`src/rtl/dmem_access_unit.sv`:
```
// Memory-stage controller: issues one data-memory request at a time over a
// valid/ready handshake, returns zero-extended load data and stalls upstream.
module dmem_access_unit #(
  parameter int ADDR_WIDTH = 32
) (
  input  logic                  clk,
  input  logic                  reset,
  input  logic                  valid_i,
  input  logic                  is_mem_op_i,
  input  logic                  is_load_op_i,
  input  logic                  is_store_op_i,
  input  logic                  is_byte_op_i,
  input  logic [ADDR_WIDTH-1:0] addr_i,
  input  logic [31:0]           store_data_i,
  output logic                  dmem_req_valid_o,
  input  logic                  dmem_req_ready_i,
  output logic                  dmem_we_o,
  output logic [3:0]            dmem_mask_o,
  output logic [ADDR_WIDTH-1:0] dmem_addr_o,
  output logic [31:0]           dmem_wdata_o,
  input  logic                  dmem_resp_valid_i,
  input  logic [31:0]           dmem_rdata_i,
  output logic                  stall_o,
  output logic                  load_data_valid_o,
  output logic [31:0]           load_data_o,
  output logic                  misaligned_o
);

  typedef enum logic [1:0] {IDLE, REQ, WAIT, DONE} state_t;

  state_t      state, state_next;
  logic        accept;
  logic        misaligned_in;
  logic [3:0]  byte_mask_in;
  logic        load_q;
  logic        byte_q;
  logic        misaligned_q;
  logic [1:0]  lane_q;
  logic [31:0] load_fmt;

  assign accept        = (state == IDLE) && valid_i && is_mem_op_i;
  assign misaligned_in = !is_byte_op_i && (addr_i[1:0] != 2'b00);
  assign byte_mask_in  = 4'b0001 << addr_i[1:0];

  // Request fields are formatted once at accept so they stay stable in REQ.
  always_ff @(posedge clk or posedge reset) begin
    if (reset) begin
      state        <= IDLE;
      dmem_we_o    <= 1'b0;
      dmem_mask_o  <= 4'b0000;
      dmem_addr_o  <= '0;
      dmem_wdata_o <= 32'h0;
      load_data_o  <= 32'h0;
      load_q       <= 1'b0;
      byte_q       <= 1'b0;
      misaligned_q <= 1'b0;
      lane_q       <= 2'b00;
    end else begin
      state <= state_next;
      if (accept) begin
        load_q       <= is_load_op_i && !is_store_op_i;
        dmem_we_o    <= !(is_load_op_i && !is_store_op_i);
        byte_q       <= is_byte_op_i;
        misaligned_q <= misaligned_in;
        lane_q       <= addr_i[1:0];
        dmem_addr_o  <= {addr_i[ADDR_WIDTH-1:2], 2'b00};
        dmem_mask_o  <= is_byte_op_i ? byte_mask_in : 4'b1111;
        dmem_wdata_o <= is_byte_op_i ? {4{store_data_i[7:0]}} : store_data_i;
      end
      if ((state == WAIT) && dmem_resp_valid_i) begin
        load_data_o <= load_fmt;
      end
    end
  end

  always_comb begin
    load_fmt = dmem_rdata_i;
    if (byte_q) begin
      load_fmt = {24'h0, dmem_rdata_i[{lane_q, 3'b000} +: 8]};
    end
  end

  always_comb begin
    state_next        = state;
    dmem_req_valid_o  = 1'b0;
    load_data_valid_o = 1'b0;
    misaligned_o      = 1'b0;
    stall_o           = accept;
    case (state)
      IDLE: begin
        if (accept) begin
          state_next = misaligned_in ? DONE : REQ;
        end
      end
      REQ: begin
        dmem_req_valid_o = 1'b1;
        stall_o          = 1'b1;
        if (dmem_req_ready_i) begin
          state_next = load_q ? WAIT : DONE;
        end
      end
      WAIT: begin
        stall_o = 1'b1;
        if (dmem_resp_valid_i) begin
          state_next = DONE;
        end
      end
      DONE: begin
        // The slot still holds the retiring instruction, so valid_i is ignored.
        load_data_valid_o = load_q && !misaligned_q;
        misaligned_o      = misaligned_q;
        state_next        = IDLE;
      end
      default: state_next = IDLE;
    endcase
  end

endmodule

```
`config.mk`:
```
export PLATFORM = asap7
export DESIGN_NAME = dmem_access_unit
export DESIGN_NICKNAME = d
export VERILOG_FILES = /design/src/rtl/dmem_access_unit.sv
export SDC_FILE = /design/constraint.sdc
export NUM_CORES = 1
export LEC_CHECK = 0
export ABC_AREA = 1
export CAP_MARGIN = 15
export CORE_MARGIN = 1
export CORE_UTILIZATION = 35
export CORNER = WC
export DETAILED_ROUTE_END_ITERATION = 12
export DONT_BUFFER_PORTS = 1
export HOLD_SLACK_MARGIN = 6.0
export PLACE_DENSITY = 0.63
export SLEW_MARGIN = 40
export SYNTH_ARGS = -nofsm -noshare
export SYNTH_HDL_FRONTEND = slang
export SYNTH_SLANG_ARGS = --single-unit
```
`constraint.sdc`:
```
# times in ps, capacitances in fF
create_clock -name clk -period 1030 [get_ports clk]
set_clock_uncertainty 10 [all_clocks]
set_input_delay 206 -clock clk [delete_from_list [all_inputs] [get_ports clk]]
set_output_delay 206 -clock clk [all_outputs]
set_load 0.5 [all_outputs]
```
==> results of run 1 <==
## worst min-delay path by stage
stage / from / to / slack [ps]
floorplan: dmem_we_o$_DFFE_PP0P_ / dmem_we_o$_DFFE_PP0P_ / 69
global placement: dmem_we_o$_DFFE_PP0P_ / dmem_we_o$_DFFE_PP0P_ / 74
detailed placement: dmem_we_o$_DFFE_PP0P_ / dmem_we_o$_DFFE_PP0P_ / 73
CTS: dmem_we_o$_DFFE_PP0P_ / dmem_we_o$_DFFE_PP0P_ / 73
global route: addr_i[29] / dmem_addr_o[29]$_DFFE_PP0P_ / 75
finish: dmem_we_o$_DFFE_PP0P_ / dmem_we_o$_DFFE_PP0P_ / 74
## sequential cells by signal, indices dropped and copies added (netlist names)
signal        cells
dmem_wdata_o     32
byte_q            1
load_data_o      32
dmem_we_o         1
load_q            1
dmem_mask_o       4
dmem_addr_o      30
lane_q            2
misaligned_q      1
state             2
## kinds of logic (layout without fill, tap and decap cells)
| family | Yosys count | count (layout) | share of synthesized area, % |
|---|---|---|---|
| AOI/OAI and AO/OA | 172 | 172 | 20.7 |
| DFF | 106 | 106 | 48.3 |
| other | 2 | 108 | 0.105 |
| buffers and inverters | 147 | 147 | 11.9 |
| and+or+nand+nor | 178 | 178 | 19.0 |
## synth_stat cells, types with 2 or more instances
library cell | count | area (sq um)
NOR2x1_ASAP7_75t_R | 97 | 8.49
BUFx3_ASAP7_75t_R | 7 | 0.612
AOI21x1_ASAP7_75t_R | 24 | 2.80
OR3x1_ASAP7_75t_R | 2 | 0.175
OA21x2_ASAP7_75t_R | 2 | 0.204
INVx1_ASAP7_75t_R | 109 | 4.77
DFFASRHQNx1_ASAP7_75t_R | 106 | 40.2
OAI21x1_ASAP7_75t_R | 21 | 2.45
NAND2x1_ASAP7_75t_R | 43 | 3.76
AO21x1_ASAP7_75t_R | 67 | 5.86
AND2x2_ASAP7_75t_R | 32 | 2.80
BUFx12f_ASAP7_75t_R | 8 | 2.10
BUFx2_ASAP7_75t_R | 10 | 0.729
BUFx6f_ASAP7_75t_R | 10 | 1.46
INVx2_ASAP7_75t_R | 2 | 0.117
AO21x2_ASAP7_75t_R | 58 | 5.92
## power groups by stage
| stage | clock network (mW) | logic, mW | registers [mW] |
|---|---|---|---|
| after floorplan | 0 | 0.179 | 0.191 |
| after global placement | 0 | 0.184 | 0.197 |
| after detailed placement | 0 | 0.195 | 0.195 |
| after CTS | 0.0575 | 0.195 | 0.192 |
| after global routing | 0.0611 | 0.208 | 0.195 |
| final | 0.0565 | 0.195 | 0.192 |
## metal layers
| layer | up-vias | track usage (%) | wire [microns] |
|---|---|---|---|
| M4 | 131 | 4.95 | 260 |
| M6 | 0 | 0 | 0 |
| M3 | 368 | 11.9 | 720 |
| M2 | 2796 | 15.5 | 658 |
| M1 | 1939 | - | - |
| M5 | 4 | 3.85 | 172 |
| M7 | - | 0 | 0 |
## metrics by stage
stage,hold WS [ps],std cells,util (%)
finish,73.7,823,39.8
global route,74.9,823,39.8
CTS,73.2,819,39.2
detailed placement,72.7,803,38.0
global placement,74.0,795,37.4
floorplan,69.0,711,-
## worst reg2reg max path, stage by stage, from the launching register on
cell,delay (ps)
DFFASRHQNx1_ASAP7_75t_R,137
NAND2x2_ASAP7_75t_R,42
NOR2x2_ASAP7_75t_R,70
BUFx2_ASAP7_75t_R,122
OAI21x1_ASAP7_75t_R,56
OAI21x1_ASAP7_75t_R,19
## cell type report
cell class | count | share of cell area, %
Clock buffer | 9 | 0.996
Multi-Input combinational cell | 350 | 35.8
Clock inverter | 7 | 2.05
Inverter | 112 | 5.42
Timing Repair Buffer | 19 | 3.49
Tie cell | 108 | 5.12
Sequential cell | 106 | 43.6
Tap cell | 112 | 3.54
==> run metrics, run 1 <==
post-CTS resize count=0; PD cells=about 4800 nW/um^2; critical register-to-register path endpoint=dmem_we_o$_DFFE_PP0P_; Die Outline Area=roughly 300 sq um; via-per-instance ratio=~6.4; footprint of the multi-input gates=about 33 sq um; ANT cells=0; transition time at the pin with the least slew margin=175 ps; antenna viol nets, final=0; Final Cycle Share=between 60% and 70%; Die Wd=~17 microns; commonest non-fill, non-tap cell in the layout=INVx1_ASAP7_75t_R; number of filler cells placed in the layout=between 1000 and 1500; sinks on the clock net=around 110; Crit-path slowest cell=DFFASRHQNx1_ASAP7_75t_R; Worst Path Class, Setup=reg2out; length of the first detailed-routing pass in iterations=2; final hold violation count=0; GR Overflow Total=0; Primary FF master, synth=DFFASRHQNx1_ASAP7_75t_R; Layout area overhead=10.9%; clock transition at the register clock pins on the worst setup and hold paths after CTS=between 50 and 60 ps; syn avg cell area=0.137 sq um; path class of the lowest-slack min-delay path=reg2reg; Initial Utilization=35.9%; number of vias in the routed layout=around 5200; Arrival @ worst endpoint=between 400 and 500 ps; Register-to-Register Path Depth=5; cell-by-cell listing of the critical path=NAND2x2 -> NOR2x2 -> AO21x2; average wire per standard cell=between 2 and 2.5 microns; internal cell power=about 0.27 mW; fraction of final layout cells with drive strength greater than 1=18.8%; via count of the first global-routing pass=between 4000 and 5000; Setup crit start=state[0]$_DFFE_PP0P_; number of CTS-inserted buffers=9; RSZ-0062 raised after global routing=false; outcome=complete, no violations; max-slew violation total from the final report=0; part of the power in registers=43.3%; CTS tree=built; detailed placement HPWL=1.39 mm; peak fanout along the critical path=18; DRT Wirelength=between 1.5 and 2 mm; sequential element share of the synthesized area=between 40 and 50%; number of buffer cells added on primary ports=0; die height=around 17 microns; WHS Path Cells=1; Synthesis Warnings=1; starting DRC count in detailed routing=83; pin count of the biggest net entering global routing=approximately 80; number of endpoints failing setup at the final stage=0; worst-case setup slack after placement=~470 ps; Total Power=roughly 0.44 mW; Worst setup endpoint=stall_o; quantity of hold-fixing buffers added after cts=0; Layout Nets=around 800; buffers inserted during post-CTS setup optimization=0; Placement Rows=between 50 and 60; share of async-settable or async-resettable flops after synthesis=100%; finished layout cell area=around 92 sq um; #FFs+latches synth=about 110; setup ws final=396 ps; insertion delay of the later-clocked pin in the worst-skew pair=roughly 100 ps; GP Congestion=0.551; placed inst area=~88 sq um; type of origin of the critical path=register; VDD IR max=about 1.4 mV; DRC Markers=0; startpoint of the worst register-to-register path=state[0]$_DFFE_PP0P_; commonest cells after routing, fill and taps aside=INVx1_ASAP7_75t_R, DFFASRHQNx1_ASAP7_75t_R, TIEHIx1_ASAP7_75t_R; Setup Total Neg Slack=0 ps; total routing resource utilization after global routing=7.23%; required time of the worst setup path=about 800 ps; upper clock frequency limit=about 1600 MHz; Root Buffer Master=BUFx4_ASAP7_75t_R; max-capacitance violation count=0; total number of cells along the worst setup path=3; leakage component of the power=between 700 and 800 nW; global-route wire length before repair=2.75 mm; max incr delay on CP=141 ps; Slew HR=45.5%; Critical Path End Type=output pin; Switch Pwr=between 0.15 and 0.2 mW; total core area=between 200 and 250 sq um; sequential cell area in the final layout=roughly 40 sq um; io pins=210; Clock H-tree levels=3; Post-Syn Area=about 83 sq um; post-route minimum period=634 ps; Clock Path Buffers=2; gate count after technology mapping=around 610; number of distinct standard cells referenced by the synthesized netlist=23; part of the total power dissipated in combinational logic=between 40% and 50%; cell family with most CP delay=flip-flops; setup slack on the worst flop-to-flop path=~550 ps; switching power as a share of total power=between 30% and 40%; Clock power frac=around 13%; Crit path buffers/inverters=0
Power figures use the tool's default switching activity.
==> run 2, diff against run 1 <==
==> constraint.sdc (replaced) <==
# times in ps, capacitances in fF
create_clock -name clk -period 600 [get_ports clk]
set_clock_uncertainty 10 [all_clocks]
set_input_delay 120 -clock clk [delete_from_list [all_inputs] [get_ports clk]]
set_output_delay 120 -clock clk [all_outputs]
set_load 0.5 [all_outputs]
==> run 2 against run 1 <==
Net effect:
- first-iteration DRC count up 81%
- final cell count up 5.7%
- utilization up 0.84 points
- register-to-register slack worse by 420 ps
- global-route usage about the same
- sequential share of layout area down 0.90 points
- via count up 4.4%
- hold slack worse by 55 ps
- sequential power up 72%
- clock-buffer cell count unchanged
==> run metrics, run 2 (synthesized netlist as in run 1, its figures left out) <==
post-route minimum period=535 ps; total core area=232 sq um (unchanged); CTS tree=built; insertion delay of the later-clocked pin in the worst-skew pair=99 ps (-5 ps); number of endpoints failing setup at the final stage=0 (unchanged); Die Wd=17.4 microns (unchanged); Clock H-tree levels=3 (unchanged); number of filler cells placed in the layout=1188 (+0.17%); path class of the lowest-slack min-delay path=in2reg; global-route wire length before repair=2.75 mm (unchanged); starting DRC count in detailed routing=150 (+81%); Slew HR=38.5% (-6.9 points); ANT cells=0 (unchanged); Worst Path Class, Setup=reg2out; pin count of the biggest net entering global routing=67 (-15%); Die Outline Area=303 sq um (unchanged); commonest non-fill, non-tap cell in the layout=INVx1_ASAP7_75t_R; VDD IR max=1.84 mV (+36%); leakage component of the power=780 nW (-0.98%); type of origin of the critical path=register; GP Congestion=0.552 (+0.24%); final hold violation count=0 (unchanged); required time of the worst setup path=470 ps (-344 ps); via-per-instance ratio=6.28 (-1.3%); WHS Path Cells=2 (+1); total routing resource utilization after global routing=7.22% (-0.0098 points); number of buffer cells added on primary ports=0 (unchanged); Register-to-Register Path Depth=5 (unchanged); Clock Path Buffers=2 (unchanged); number of CTS-inserted buffers=9 (unchanged); PD cells=7980 nW/um^2 (+66%); RSZ-0062 raised after global routing=false; die height=17.4 microns (unchanged); average wire per standard cell=2.13 microns (-3.3%); Critical Path End Type=output pin; sinks on the clock net=106 (unchanged); Final Cycle Share=approximately 89%; Layout area overhead=13.3%; Setup Total Neg Slack=0 ps (unchanged); commonest cells after routing, fill and taps aside=INVx1_ASAP7_75t_R, DFFASRHQNx1_ASAP7_75t_R, TIEHIx1_ASAP7_75t_R; Layout Nets=858 (+5.8%); io pins=210 (unchanged); antenna viol nets, final=0 (unchanged); length of the first detailed-routing pass in iterations=4 (+2); DRT Wirelength=1.85 mm (+2.3%); Initial Utilization=35.9% (unchanged); hold path startpoint=dmem_resp_valid_i; Setup crit start=state[0]$_DFFE_PP0P_; fraction of final layout cells with drive strength greater than 1=23.9% (+5.0 points); number of instances in the placed design=800 (-0.37%); Root Buffer Master=BUFx4_ASAP7_75t_R; startpoint of the worst register-to-register path=state[0]$_DFFE_PP0P_; transition time at the pin with the least slew margin=197 ps (+22.2 ps); number of non-filler instances in the completed layout=870 (+5.7%); peak fanout along the critical path=18 (unchanged); outcome=complete, no violations; upper clock frequency limit=~1900 MHz; DRC Markers=0 (unchanged); clock transition at the register clock pins on the worst setup and hold paths after CTS=51 ps (-3 ps); number of vias in the routed layout=5467 (+4.4%); buffers inserted during post-CTS setup optimization=0 (unchanged); detailed placement HPWL=1.39 mm (+0.35%); via count of the first global-routing pass=5013 (+1.6%); Placement Rows=56 (unchanged); GR Overflow Total=0 (unchanged); max-slew violation total from the final report=0 (unchanged); Arrival @ worst endpoint=405 ps (-13 ps); largest registers=dmem_wdata_o (32), load_data_o (32), dmem_addr_o (30); max-capacitance violation count=0 (unchanged)
-- run 2: per-stage QoR --
stage | power (mW) | instance area, sq um | hold WS, ps | setup slack, ps | util [%]
after CTS | 0.756 | 92.7 | 6.10 | 57.5 | 40.0
after floorplan | 0.634 | 87.8 | 69.0 | 134 | -
after global placement | 0.656 | 87.3 | 73.2 | 157 | 37.7
after detailed placement | 0.657 | 87.3 | 72.5 | 153 | 37.7
after global routing | 0.786 | 94.2 | 10.2 | 40.0 | 40.6
final | 0.752 | 94.2 | 18.6 | 65.2 | 40.6
-- run 2: final timing paths --
| path | endpoint | slack [ps] |
|---|---|---|
| min in group asynchronous | dmem_addr_o[24]$_DFFE_PP0P_ | 39 |
| max in group asynchronous | dmem_wdata_o[31]$_DFFE_PP0P_ | 435 |
| max reg2reg | dmem_addr_o[27]$_DFFE_PP0P_ | 129 |
| min | state[1]$_DFFE_PP0P_ | 19 |
| min reg2reg | dmem_we_o$_DFFE_PP0P_ | 72 |
| max | stall_o | 65 |
-- run 2: layer usage --
metal  up-vias  GRT usage, %  wire (microns)
M1        2033             -               -
M2        2884          15.8             673
M3         421          12.6             784
M4         127          4.74             268
M5           2          2.89             126
M6           0             0               0
M7           -             0               0
-- run 2: repair_timing --
item | in CTS | in global routing
resized for setup | 0 | 0
hold buffers | 41 | 11
hold endpoints to repair | 41 | 15
-- run 2: area by class of cell --
cell class                      count  area, sq um  share of cell area [%]
Sequential cell                   106         40.2                    42.7
Multi-Input combinational cell    350         33.0                    35.1
Timing Repair Buffer               66         5.54                    5.88
Inverter                          112         5.02                    5.33
Tie cell                          108         4.72                    5.02
Tap cell                          112         3.27                    3.47
Clock inverter                      7         1.50                    1.59
Clock buffer                        9        0.919                   0.975
-- run 2: where the power goes --
group          switching [mW]  total (mW)  leakage, nW  internal (mW)
clock                  0.0659      0.0964         32.4         0.0305
sequential             0.0575       0.331          245          0.273
combinational           0.166       0.325          502          0.158
-- run 2: critical path, cell delays in order, from the launching register on --
cell and delay [ps]:
DFFASRHQNx1_ASAP7_75t_R 142, NAND2x2_ASAP7_75t_R 47, NOR2x2_ASAP7_75t_R 61, AO21x2_ASAP7_75t_R 55
